## src/rtl/botao_if.sv

```systemverilog
// Button conditioner signal bundle: raw pin in, clean level and pulses out.
interface botao_if;
    logic botao_bruto;
    logic botao_estavel;
    logic pulso_press;
    logic pulso_solta;

    modport master (
        output botao_bruto,
        input  botao_estavel,
        input  pulso_press,
        input  pulso_solta
    );

    modport slave (
        input  botao_bruto,
        output botao_estavel,
        output pulso_press,
        output pulso_solta
    );
endinterface

```

## src/rtl/condicionador_botao.sv

```systemverilog
// Push-button conditioner: polarity fix, 2-FF synchronizer, debounce FSM,
// registered clean level plus one-cycle press/release pulses.
module condicionador_botao #(
    parameter int   DEBOUNCE_CICLOS     = 500000,
    parameter logic ENTRADA_ATIVA_BAIXA = 1'b1
) (
    input logic   clock,
    input logic   reset,
    botao_if.slave bt
);
    localparam int CW = $clog2(DEBOUNCE_CICLOS) + 1;
    localparam logic [CW-1:0] CONT_FIM = CW'(DEBOUNCE_CICLOS - 1);

    typedef enum logic [1:0] {
        SOLTO          = 2'b00,
        CONFIRMA_PRESS = 2'b01,
        PRESSIONADO    = 2'b10,
        CONFIRMA_SOLTA = 2'b11
    } estado_t;

    estado_t       estado;
    logic [CW-1:0] cont;
    logic          sync1;
    logic          sync2;
    logic          ativo;

    // Fold polarity in before the synchronizer so sync2 is always 1 = pressed.
    assign ativo = bt.botao_bruto ^ ENTRADA_ATIVA_BAIXA;

    always_ff @(posedge clock) begin
        if (reset) begin
            sync1            <= 1'b0;
            sync2            <= 1'b0;
            cont             <= '0;
            estado           <= SOLTO;
            bt.botao_estavel <= 1'b0;
            bt.pulso_press   <= 1'b0;
            bt.pulso_solta   <= 1'b0;
        end else begin
            sync1          <= ativo;
            sync2          <= sync1;
            bt.pulso_press <= 1'b0;
            bt.pulso_solta <= 1'b0;
            unique case (estado)
                SOLTO: begin
                    if (sync2) begin
                        estado <= CONFIRMA_PRESS;
                        cont   <= '0;
                    end
                end
                CONFIRMA_PRESS: begin
                    if (!sync2) begin
                        estado <= SOLTO;
                    end else if (cont == CONT_FIM) begin
                        estado           <= PRESSIONADO;
                        bt.botao_estavel <= 1'b1;
                        bt.pulso_press   <= 1'b1;
                    end else begin
                        cont <= cont + CW'(1);
                    end
                end
                PRESSIONADO: begin
                    if (!sync2) begin
                        estado <= CONFIRMA_SOLTA;
                        cont   <= '0;
                    end
                end
                CONFIRMA_SOLTA: begin
                    if (sync2) begin
                        estado <= PRESSIONADO;
                    end else if (cont == CONT_FIM) begin
                        estado           <= SOLTO;
                        bt.botao_estavel <= 1'b0;
                        bt.pulso_solta   <= 1'b1;
                    end else begin
                        cont <= cont + CW'(1);
                    end
                end
                default: estado <= SOLTO;
            endcase
        end
    end
endmodule

```

## src/flat_wrapper.sv

```systemverilog
// flat-port wrapper written by rule: the top's interface ports become plain ports
module condicionador_botao_flat 
#(
    parameter int   DEBOUNCE_CICLOS     = 500000,
    parameter logic ENTRADA_ATIVA_BAIXA = 1'b1
)
  (clock, reset, bt_botao_bruto, bt_botao_estavel, bt_pulso_press, bt_pulso_solta);
  botao_if bt_i ();
  input logic clock;
  input logic reset;
  input wire logic [$bits(bt_i.botao_bruto)-1:0] bt_botao_bruto;
  output wire logic [$bits(bt_i.botao_estavel)-1:0] bt_botao_estavel;
  output wire logic [$bits(bt_i.pulso_press)-1:0] bt_pulso_press;
  output wire logic [$bits(bt_i.pulso_solta)-1:0] bt_pulso_solta;
  assign bt_i.botao_bruto = bt_botao_bruto;
  assign bt_botao_estavel = bt_i.botao_estavel;
  assign bt_pulso_press = bt_i.pulso_press;
  assign bt_pulso_solta = bt_i.pulso_solta;
  condicionador_botao #(.DEBOUNCE_CICLOS(DEBOUNCE_CICLOS), .ENTRADA_ATIVA_BAIXA(ENTRADA_ATIVA_BAIXA)) u_core (.clock(clock), .reset(reset), .bt(bt_i));
endmodule
```

## config.mk

```make
export PLATFORM = ihp-sg13g2
export DESIGN_NAME = condicionador_botao_flat
export DESIGN_NICKNAME = d
export VERILOG_FILES = /design/src/rtl/botao_if.sv /design/src/rtl/condicionador_botao.sv /design/src/flat_wrapper.sv
export SDC_FILE = /design/constraint.sdc
export NUM_CORES = 1
export LEC_CHECK = 0
export ABC_AREA = 1
export BUFFER_PORTS_ARGS = -buffer_cell sg13g2_buf_4
export CELL_PAD_IN_SITES_DETAIL_PLACEMENT = 0
export CELL_PAD_IN_SITES_GLOBAL_PLACEMENT = 1
export CORE_MARGIN = 30
export CORE_UTILIZATION = 35
export DETAILED_ROUTE_END_ITERATION = 10
export PLACE_DENSITY = 0.62
export SKIP_LAST_GASP = 1
export SLEW_MARGIN = 20
export SYNTH_ARGS = -nofsm -noshare
export SYNTH_HDL_FRONTEND = slang
export SYNTH_SLANG_ARGS = --single-unit
```

## constraint.sdc

```tcl
create_clock -name clock -period 1.1 [get_ports clock]
set_input_delay 0.11 -clock clock [delete_from_list [all_inputs] [get_ports clock]]
set_output_delay 0.11 -clock clock [all_outputs]
set_load 0.02 [all_outputs]
```

* Yosys cells after proc, flatten, opt, wreduce, memory -nomap -nowiden
Cells that the tools add are included.
Widths: inputs -> output; s select.
** Storage, ports and cells
- Register bits after elaboration :: 27
- Latch bits :: 0
- RAM bits :: 0
- Memory bits (read-only) :: 0
- Bits of input ports :: 3
- Output and inout bits :: 3
- Memories kept :: 0
** Operators by class
- $add $sub $neg :: 1
- Multipliers :: 0
- Divide/modulo/power cells :: 0
- Order comparisons :: 0
- Equality and inequality tests :: 12
- Shifts and indexed selects :: 0
- Multiplexer cells :: 19
- Bitwise gates (word level) :: 4
- Reduce and logical (&&, ||, !) cells :: 7
** Operators with widths (number)
- $mux 20 :: 5
- $pmux 20 s4 :: 1
- $add 20x1->20 const B :: 1
- $eq 20x19->1 const B :: 1
- $mux 2 :: 6
- $ne 2x1->1 const B :: 4
- $pmux 2 s4 :: 1
- $reduce_and 4->1 :: 2
- $reduce_or 3->1 :: 2
- $mux 1 :: 5
- $reduce_and 5->1 :: 1
- $eq 2x2->1 const B :: 2
- $ne 2x2->1 const B :: 2
- $not 1->1 :: 4
- $ne 3x1->1 const B :: 1
- $ne 3x3->1 const B :: 1
- $eq 2x1->1 const B :: 1
- $logic_not 2->1 :: 1
- $pmux 1 s2 :: 1
- $reduce_bool 2->1 :: 1

* Logic depth before layout (Yosys ltp)
Gate-level depths: netlist (run 1).
- Depth after elaboration :: 4
- Mapped depth :: 14
- Mapped depth without buffers :: 14

* Least setup slack after synthesis (run 1)
Ideal clock, no wire load.
- Kind :: register to register
- From :: register u_core.cont[1]
- To :: register u_core.cont[19]
- Arrival time :: 998 ps
- Slack :: -19 ps
- Cell stages (with the launch flop) :: 11
- Buffers on the path :: 0
- Period minus slack after synthesis :: 1119 ps
- Cell sequence :: dfrbpq_1 > nand2_2 > nor2_2 > nand3_1 > nor2_2 > nand3_1 > nor3_2 > nand3_1 > nand2_1 > nand2_1 > nor2b_1
** Between the ends
- Longest elaborated chain between the ends :: 4
** Ends and longest elaborated chain
- start, declared :: line condicionador_botao.sv:22 : logic [CW-1:0] cont;
- start signal, assigned :: line condicionador_botao.sv:59 : cont <= cont + CW'(1);
- start signal, assigned :: line condicionador_botao.sv:76 : cont <= cont + CW'(1);
- $add 20x1->20 or $eq 20x19->1 (tied branches)
- $mux 20 (*) :: line condicionador_botao.sv:54, condicionador_botao.sv:71
- $mux 20 (on tied branches) :: line condicionador_botao.sv:69, condicionador_botao.sv:52
- $pmux 20 s4 (*) :: line condicionador_botao.sv:44 : unique case (estado)
Every way passes the cells marked *; elsewhere a longest branch is shown, timed or not. The select of a mux whose other input is x is not followed.
A chain may end at the register's enable or synchronous reset.

* Worst setup path in the final report (run 1)
- From :: register u_core.cont[2]
- To :: register u_core.cont[15]
Same word-level chain as after synthesis.

==> summary.md, run 1 <==
| Metric | Value |
|---|---|
| Initial DRC count | 67 |
| Nets | 250 |
| Detailed Place HPWL | 3080 microns |
| Fmax | 848 MHz |
| Worst-Margin Slew | 189 ps |
| Fin. max-slew vios | 0 |
| Post-route cell area | 3370 sq um |
| Most common cell after layout, fill and taps aside | buf_1 |
| Critical Path Max Stage Delay | 200 ps |
| CTS root buf | buf_4 |
| Global-route wire length before repair | 6570 microns |
| Hold depth | 2 |
| Req. time, crit path | 1180 ps |
| Clock Latency Late Sink | 190 ps |
| Post-Route WL | 4090 microns |
| DR pass1 iterations | 4 |
| Mapped cell area | 2390 sq um |
| Yosys cell types | 20 |
| R2R depth | 9 |
| Static leakage | 209 nW |
| Largest net degree at the start of global routing | 9 |
| Final hold violation count | 0 |
| Gr ovfl total | 0 |
| Via count | 1143 |
| ANT nets after route | 0 |
| DR WL/cell | 16.6 microns |
| PwrDens | 522 nW/um^2 |
| Final GP Congestion | 0.453 |
| Wire length on Metal4 | 81 microns |
| Worst min-delay path startpoint | bt_botao_bruto |
| Pins over their fanout limit | 0 |
| Most frequent cells in the layout | buf_1 (46), tiehi (27), dfrbpq_1 (24) |
| CTS tree | built |
| Die ar. | 20300 sq um |
| Maximum fanout along the worst path | 4 |
| All-Layer GR Usage | 2.83% |
| # Max-Cap Violations | 0 |
| RSZ-0062 raised after global routing | yes |
| Via density | 4.65 |
| Setup CP Type | register to register |
| HP Class | input port to register |
| Final worst slack | -79.7 ps |
| Die Y-Extent | 143 microns |
| Setup Viol. Count Final | 17 |
| Final hold slack | 30.1 ps |
| ANT cells | 0 |
| CTS max path bufs | 2 |
| CP endpoint kind | register |
| Reg2reg end | u_core.cont[15] |
| Clock Skew | 2.89 ps |
| Layout Area Growth over Synthesis | 41.0% |
| Tmin final | 1180 ps |
| WL Metal3 | 1510 microns |
| Buf/Inv on CP | 1 |
| CP max-delay cell | dfrbpq_1 |
| Hold Path Sink | u_core.sync1 |
| CTS clk-pin slew, worst paths | 50 ps |
| Total core area | 6520 sq um |
| CP Launch Type | register |
| Initial antenna violation count | 0 |
| Buffers on Ports | 5 |
| Die Width | 143 microns |
| Top Ports | 6 |
| N_taps | 0 |
| Synth Instances | 159 |
| Tcrit/Tclk final | 107% |
| CTS sink cnt | 27 |
| Peak supply drop | 7.13 mV |
| CTS H-tree depth | 2 |
| Failing checks | negative setup slack |
| Share of layout cells above drive strength 1 | 29.3% |
| Remaining DRCs | 0 |
| R2r setup slk | -80 ps |
| Worst path top cell family by delay | simple AND/OR/NAND/NOR gates |
| Post-Syn Area per Cell | 15.0 sq um |
| DRT Metal2 WL | 2500 microns |
| CP arrival | 1260 ps |
| Slew margin rel. | 92.5% |
| Vias in the first global route | 1226 |
| Standard-cell rows | 21 |
| Register area share after synthesis | 55.4% |
| CTS buffer count | 5 |
| Outcome | finished, violations left |
| Flops & latches, synth | 27 |
| Worst R2R Start | u_core.cont[2] |
| Synth Warn # | 1 |
| Worst path cell trace | nand2_2 > nor2_2 > nand3_1 > nor2_2 > nand3_1 > nor3_2 > buf_1 > nand2b_1 > and3_1 |
| Initial core utilization | 36.7% |
| Dpl cell area | 2960 sq um |
## state kept, by name (all words and copies together) (netlist names)
name,flops
u_core.bt.botao_estavel,1
u_core.bt.pulso_press,1
u_core.bt.pulso_solta,1
u_core.cont,20
u_core.estado,2
u_core.sync1,1
u_core.sync2,1
## worst max-delay path by stage
stage / startpoint / cells past startpoint / to / slack, ps
floorplan: u_core.cont[1] / 10 / u_core.cont[19] / -8
global placement: u_core.cont[11] / 13 / u_core.cont[13] / -60
detailed placement: u_core.cont[2] / 10 / u_core.cont[19] / -90
CTS: u_core.cont[2] / 10 / u_core.cont[19] / -110
global route: u_core.cont[2] / 9 / u_core.cont[19] / -190
finish: u_core.cont[2] / 9 / u_core.cont[15] / -80
## power breakdown
| group | internal, W | total [W] | switching [W] |
|---|---|---|---|
| registers | 0.00133 | 0.00133 | 0.00000125 |
| logic | 0.0000162 | 0.0000506 | 0.0000344 |
| clock network | 0.000171 | 0.000379 | 0.000207 |
| total | 0.00151 | 0.00176 | 0.000243 |
## per-layer routing
| layer | global-route usage [%] | up-vias | share of wire, % |
|---|---|---|---|
| Metal5 | 0 | - | 0 |
| Metal4 | 0 | 0 | 2.0 |
| Metal3 | 4.37 | 18 | 37 |
| Metal2 | 7.28 | 449 | 61 |
| Metal1 | - | 676 | - |
## synth_stat cells
cell,n,area share (%)
a21o_1,1,0.53
nor3_1,19,7.2
dfrbpq_1,27,55
and3_1,2,1.1
xnor2_1,1,0.61
nor2_2,2,0.91
nor2_1,29,8.8
nand3_1,8,3.0
buf_1,1,0.30
nand2b_1,4,1.5
nor3_2,1,0.68
a21oi_1,5,1.9
inv_2,2,0.61
nor2b_1,6,2.3
inv_1,22,5.0
tiehi,1,0.30
nand2_2,3,1.4
o21ai_1,4,1.5
nand2_1,17,5.2
nand4_1,4,1.8
## cells by family (layout without fill, tap and decap cells)
group,Yosys count,in the layout,share of synthesized area (%)
other,1,27,0.304
AOI/OAI and AO/OA,10,10,3.95
xor gates and xnor gates,1,1,0.607
buffers and inverters,25,86,5.92
and+or+nand+nor,95,95,33.9
DFF,27,27,55.4
## layout make-up
cell class | instances | area, sq um
inverters | 24 | 142
clock inverters | 1 | 5.44
flip-flops and latches | 27 | 1330
multi-input cells | 106 | 1130
tie cells | 27 | 196
clock buffers | 5 | 72.6
fillers | 393 | 3150
repair buffers | 56 | 495
## stage by stage
stage | power (W) | setup TNS, ps | utilization [%] | setup WS, ps | instances
final | 0.00176 | -501 | 51.7 | -79.7 | 246
after CTS | 0.00176 | -924 | 47.8 | -107 | 241
after global routing | 0.00181 | -2930 | 51.7 | -193 | 246
after detailed placement | 0.00139 | -915 | 45.4 | -88.5 | 232
after global placement | 0.00139 | -482 | 45.4 | -63.6 | 232
after floorplan | 0.00137 | -7.82 | - | -7.82 | 185
## what timing repair did
action	4_1_cts	5_1_grt
setup endpoints to repair	21	24
hold buffers	0	0
pin swaps	2	14
gates resized for setup	12	45
setup buffers	3	5
Note: power is estimated with default switching activity, not from simulation.
==> run 2: changes to the inputs <==
--- a/config.mk
+++ b/config.mk
@@ -12,7 +12,7 @@
 export CORE_MARGIN = 30
 export CORE_UTILIZATION = 35
 export DETAILED_ROUTE_END_ITERATION = 10
-export PLACE_DENSITY = 0.62
+export PLACE_DENSITY = 0.75
 export SKIP_LAST_GASP = 1
 export SLEW_MARGIN = 20
 export SYNTH_ARGS = -nofsm -noshare
==> run 2 against run 1 <==
The flow still finishes with violations (negative setup slack). Flip-flop and latch count did not move. Sequential power about the same. Count of clock-buffer cells in the layout did not move. Global-route usage up 0.21 points. Maximum frequency fell by 2.9%. Setup slack lost 36 ps. Utilization down 1.3 points. Hold slack barely moved. Critical path depth stayed put. Largest cell class unchanged.
==> summary.md, run 2 (synthesis gave the netlist of run 1 again) <==
| Metric | Value |
|---|---|
| ANT cells | 0 (unchanged) |
| RSZ-0062 raised after global routing | yes |
| Outcome | finished, violations left |
| Tmin final | 1220 ps (+35.7 ps) |
| Hold Buf Count CTS | 0 (unchanged) |
| DR pass1 iterations | 4 (unchanged) |
| Die Y-Extent | 143 microns (unchanged) |
| CP arrival | 1300 ps (+40 ps) |
| Worst-Margin Slew | 186 ps (-3.45 ps) |
| Initial antenna violation count | 0 (unchanged) |
| Wire length on Metal4 | 121 microns (+49%) |
| Share of layout cells above drive strength 1 | 24.8% (-4.5 points) |
| Most frequent cells in the layout | buf_1 (47), tiehi (27), inv_1 (22), dfrbpq_1 (22), nor2_2 (16) |
| CP max-delay cell | dfrbpq_2 |
| CP Launch Type | register |
| Largest registers | u_core.cont x20, u_core.estado x2 |
| CTS sink cnt | 27 (unchanged) |
| Largest Register | u_core.cont |
| Die ar. | 20300 sq um (unchanged) |
| Die Width | 143 microns (unchanged) |
| Most common cell after layout, fill and taps aside | buf_1 |
| Post-Route WL | 4340 microns (+6.2%) |
| N_taps | 0 (unchanged) |
| HP Class | input port to register |
| CTS tree | built |
| Max reg flops | 20 (unchanged) |
| Slew margin rel. | 92.6% (+0.14 points) |
| Fin. max-slew vios | 0 (unchanged) |
| All-Layer GR Usage | 3.05% (+0.21 points) |
| DR WL/cell | 17.7 microns (+6.2%) |
| Post-route cell area | 3290 sq um (-2.5%) |
| CTS root buf | buf_4 |
| Top Layer Used | Metal4 |
| CTS buffer count | 5 (unchanged) |
| Largest net degree at the start of global routing | 9 (unchanged) |
| Initial core utilization | 36.7% (unchanged) |
| Total power | 0.00176 W (-0.11%) |
| Total core area | 6520 sq um (unchanged) |
| Gr ovfl total | 0 (unchanged) |
| DRT Metal2 WL | 2580 microns (+3.3%) |
| Pins over their fanout limit | 0 (unchanged) |
| PwrDens | 534 nW/um^2 (+2.4%) |
| Nets | 250 (unchanged) |
| Req. time, crit path | 1180 ps (about the same) |
| Setup Viol. Count Final | 14 (-3) |
| Standard-cell rows | 21 (unchanged) |
| Final worst slack | -115 ps (-35.7 ps) |
| Global-route wire length before repair | 6930 microns (+5.6%) |
| Initial DRC count | 49 (-27%) |
| Worst path cell trace | nand2_2 > nor2_2 > nand3_1 > nor2_2 > nand3_1 > nor3_2 > buf_1 > nand4_1 > nor2b_1 |
| ANT nets after route | 0 (unchanged) |
| # Max-Cap Violations | 0 (unchanged) |
| WL Metal3 | 1640 microns (+8.5%) |
| Peak supply drop | 3.17 mV (-56%) |
| Critical Path Max Stage Delay | 200 ps (about the same) |
| Dpl cell area | 2970 sq um (+0.49%) |
| Failing checks | negative setup slack |
| Setup CP Type | register to register |
| Remaining DRCs | 0 (unchanged) |
| Layout Area Growth over Synthesis | 37.5% |
| CTS max path bufs | 2 (unchanged) |
| Buffers on Ports | 5 (unchanged) |
| Via count | 1198 (+4.8%) |
| Clock Latency Late Sink | 200 ps (about the same) |
| CP endpoint kind | register |
| Final hold violation count | 0 (unchanged) |
| Tcrit/Tclk final | 110% (+3.2 points) |
| Maximum fanout along the worst path | 3 (-1) |
| Static leakage | 211 nW (+1.3%) |
| Vias in the first global route | 1205 (-1.7%) |
| Top Ports | 6 (unchanged) |
| Fmax | 823 MHz (-2.9%) |
| Via density | 4.87 (+4.8%) |
| CTS H-tree depth | 2 (unchanged) |
| Clock Skew | 5.93 ps (+3.04 ps) |
| Detailed Place HPWL | 3220 microns (+4.8%) |
| Final GP Congestion | 0.453 (unchanged) |
| CTS clk-pin slew, worst paths | 50 ps (about the same) |
[run 2: cell type report]
| type | instances | area (sq um) |
|---|---|---|
| Sequential cell | 27 | 1330 |
| Timing Repair Buffer | 56 | 464 |
| Tie cell | 27 | 196 |
| Fill cell | 398 | 3230 |
| Clock buffer | 5 | 72.6 |
| Inverter | 24 | 140 |
| Multi-Input combinational cell | 106 | 1080 |
| Clock inverter | 1 | 5.44 |
[run 2: repair_timing]
action                     in CTS  in global routing
setup buffers                   4                  2
pin swaps                       1                  2
setup endpoints to repair      22                 24
resized for setup              21                 23
[run 2: routing by layer]
layer | track usage (%) | up-vias
Metal2 | 8.19 | 494
Metal5 | 0 | -
Metal3 | 4.42 | 26
Metal1 | - | 678
Metal4 | 0 | 0
[run 2: path summary, 6_finish.rpt]
path	slack [ps]	to	startpoint	depth (start not counted)
setup / recovery	-120	u_core.cont[19]	u_core.cont[2]	9
setup reg to reg	-120	u_core.cont[19]	u_core.cont[2]	9
hold / removal	30	u_core.sync1	bt_botao_bruto	2
hold reg to reg	270	u_core.sync2	u_core.sync1	1
[run 2: report_power, final]
| part | internal (W) | total, W | switching, W |
|---|---|---|---|
| Combinational | 0.0000147 | 0.0000494 | 0.0000347 |
| Sequential | 0.00133 | 0.00133 | 0.00000139 |
| Clock | 0.000171 | 0.000377 | 0.000206 |
[run 2: through the flow]
step / worst slack [ps] / hold WS [ps] / utilization [%] / cells / TNS [ps]
2_1_floorplan: -7.82 / 163 / - / 185 / -7.82
3_3_place_gp: -46.6 / 233 / 45.6 / 234 / -84.1
3_5_place_dp: -85.8 / 236 / 45.6 / 234 / -982
4_1_cts: -71.5 / 24.7 / 48.6 / 244 / -284
5_1_grt: -212 / 19.1 / 50.4 / 246 / -2280
6_report: -115 / 30.0 / 50.4 / 246 / -766
[run 2: critical path: cells and delay by family (launching register included)]
family / cells / cell delay [ps]
AND/OR/NAND/NOR: 8 / 790
flip-flops: 1 / 200
buffers and inverters: 1 / 130
==> run 3: changes to the inputs <==
--- a/config.mk
+++ b/config.mk
@@ -7,7 +7,7 @@
 export LEC_CHECK = 0
 export ABC_AREA = 1
 export BUFFER_PORTS_ARGS = -buffer_cell sg13g2_buf_4
-export CELL_PAD_IN_SITES_DETAIL_PLACEMENT = 0
+export CELL_PAD_IN_SITES_DETAIL_PLACEMENT = 1
 export CELL_PAD_IN_SITES_GLOBAL_PLACEMENT = 1
 export CORE_MARGIN = 30
 export CORE_UTILIZATION = 35
==> run 3 against run 2 <==
The flow still finishes with violations (negative setup slack). Maximum frequency shrank 3.8%. Global-route usage grew 0.65 points. Via count grew 6.3%. Critical path type unchanged. Largest cell class unchanged. Highest routed layer unchanged.
==> summary.md, run 3 (synthesis gave the netlist of run 1 again) <==
| Metric | Value |
|---|---|
| PwrDens | 511 nW/um^2 (-4.3%) |
| Initial DRC count | 49 (unchanged) |
| Pins over their fanout limit | 0 (unchanged) |
| Final GP Congestion | 0.453 (unchanged) |
| Final hold violation count | 0 (unchanged) |
| Largest net degree at the start of global routing | 9 (unchanged) |
| RSZ-0062 raised after global routing | yes |
| Hold depth | 2 (unchanged) |
| Die Y-Extent | 143 microns (unchanged) |
| Die ar. | 20300 sq um (unchanged) |
| Largest Register | u_core.cont |
| Initial core utilization | 36.7% (unchanged) |
| Standard-cell rows | 21 (unchanged) |
| Largest registers | u_core.cont x20, u_core.estado x2 |
| Buffers on Ports | 5 (unchanged) |
| Setup CP Type | register to register |
| Most common cell after layout, fill and taps aside | buf_1 |
| CTS clk-pin slew, worst paths | 50 ps (about the same) |
| Gr ovfl total | 0 (unchanged) |
| HP Class | input port to register |
| Most frequent cells in the layout | buf_1 (49), tiehi (27), dfrbpq_1 (23) |
| N_taps | 0 (unchanged) |
| Nets | 259 (+3.6%) |
| All-Layer GR Usage | 3.70% (+0.65 points) |
| Final hold slack | 32.5 ps (+2.57 ps) |
| Global-route wire length before repair | 8450 microns (+22%) |
| Fin. max-slew vios | 0 (unchanged) |
| Via density | 5.00 (+2.6%) |
| CTS max path bufs | 2 (unchanged) |
| CTS sink cnt | 27 (unchanged) |
| R2R depth | 14 (+5) |
| Die Width | 143 microns (unchanged) |
| Tmin final | 1260 ps (+48.1 ps) |
| Hold Buf Count CTS | 0 (unchanged) |
| Final Core Density | 52.9% (+2.5 points) |
| Initial antenna violation count | 0 (unchanged) |
| Max reg flops | 20 (unchanged) |
| ANT nets after route | 0 (unchanged) |
| Detailed Place HPWL | 3820 microns (+18%) |
| Vias in the first global route | 1407 (+17%) |
| Clock Latency Late Sink | 200 ps (about the same) |
| ANT cells | 0 (unchanged) |
| CP arrival | 1340 ps (+40 ps) |
| CTS H-tree depth | 2 (unchanged) |
| Static leakage | 176 nW (-17%) |
| Remaining DRCs | 0 (unchanged) |
| CP endpoint kind | register |
| Top Layer Used | Metal4 |
| Post-Route WL | 5400 microns (+24%) |
| WL Metal3 | 1760 microns (+7.5%) |
| Fmax | 791 MHz (-3.8%) |
| Worst-Margin Slew | 209 ps (+23.4 ps) |
| Layout Area Growth over Synthesis | 44.3% |
| Top Ports | 6 (unchanged) |
| Maximum fanout along the worst path | 2 (-1) |
| Outcome | finished, violations left |
| Failing checks | negative setup slack |
| CTS root buf | buf_4 |
| DR WL/cell | 21.2 microns (+20%) |
| Via count | 1274 (+6.3%) |
| Setup Viol. Count Final | 24 (+10) |
| Tcrit/Tclk final | 115% (+4.4 points) |
| Req. time, crit path | 1180 ps (about the same) |
| Slew margin rel. | 91.7% (-0.93 points) |
| CP Launch Type | register |
| Share of layout cells above drive strength 1 | 31.8% (+7.0 points) |
| CTS tree | built |
| DR pass1 iterations | 4 (unchanged) |
| Peak supply drop | 5.52 mV (+74%) |
| CTS buffer count | 5 (unchanged) |
| Clock Skew | 3.86 ps (-2.07 ps) |
| Wire length on Metal4 | 209 microns (+73%) |
| DRT Metal2 WL | 3430 microns (+33%) |
| # Max-Cap Violations | 0 (unchanged) |
| Total core area | 6520 sq um (unchanged) |
| Final worst slack | -164 ps (-48.1 ps) |
## run 3: cell count changes in the layout (fill, tap and decap cells not counted), moves of 2 or more
cell	delta
buf_2	+6
nor3_2	+4
nor2_1	-4
nor2_2	+4
buf_1	+2
inv_1	-4
nor3_1	-4
inv_2	+3
## run 3: metrics by stage
stage / setup slack (ps) / cells / setup TNS, ps / power (W) / area [sq um]
2_1_floorplan: -7.82 / 185 / -7.82 / 0.00137 / 2580
3_3_place_gp: -46.6 / 234 / -84.1 / 0.00139 / 2970
3_5_place_dp: -148 / 234 / -1500 / 0.00139 / 2970
4_1_cts: -66.0 / 250 / -489 / 0.00177 / 3270
5_1_grt: -263 / 255 / -4540 / 0.00181 / 3450
6_report: -164 / 255 / -2230 / 0.00176 / 3450
## run 3: power breakdown
part / total, W / internal [W] / switching [W]
registers: 0.00133 / 0.00133 / 0.00000143
logic: 0.0000541 / 0.0000162 / 0.0000380
clock network: 0.000380 / 0.000171 / 0.000209
total: 0.00176 / 0.00151 / 0.000248
## run 3: cell type report
type / count / area (sq um)
clock buffers: 5 / 72.6
flip-flops and latches: 27 / 1330
repair buffers: 65 / 557
clock inverters: 1 / 5.44
inverters: 24 / 158
multi-input cells: 106 / 1130
tie cells: 27 / 196
fillers: 483 / 3070
## run 3: final timing paths
path,start,to,slack [ps]
worst min register to register,u_core.sync1,u_core.sync2,260
worst min-delay path,bt_botao_bruto,u_core.sync1,30
worst max-delay path,u_core.cont[2],u_core.cont[8],-160
worst max register to register,u_core.cont[2],u_core.cont[8],-160
## run 3: layer usage
metal	vias to the layer above	global-route usage (%)
Metal5	-	0
Metal4	0	0.136
Metal3	33	4.88
Metal2	547	10.4
Metal1	694	-
## run 3: repair_timing
action / 4_1_cts / 5_1_grt
resized for setup: 37 / 32
setup buffers: 13 / 9
pin swaps: 9 / 14
endpoints found under the setup margin: 22 / 23
## run 3: critical path, cell delays in order (launching register included)
cell      delay, ps
dfrbpq_2        200
nand2_2          70
nor2_2           70
buf_1            80
buf_2            80
inv_2            40
nor2_2           70
inv_2            40
nor2_2           60
nand3_1         100
nor2_2           90
inv_2            50
nor2b_2          70
buf_1            80
nor3_1           30
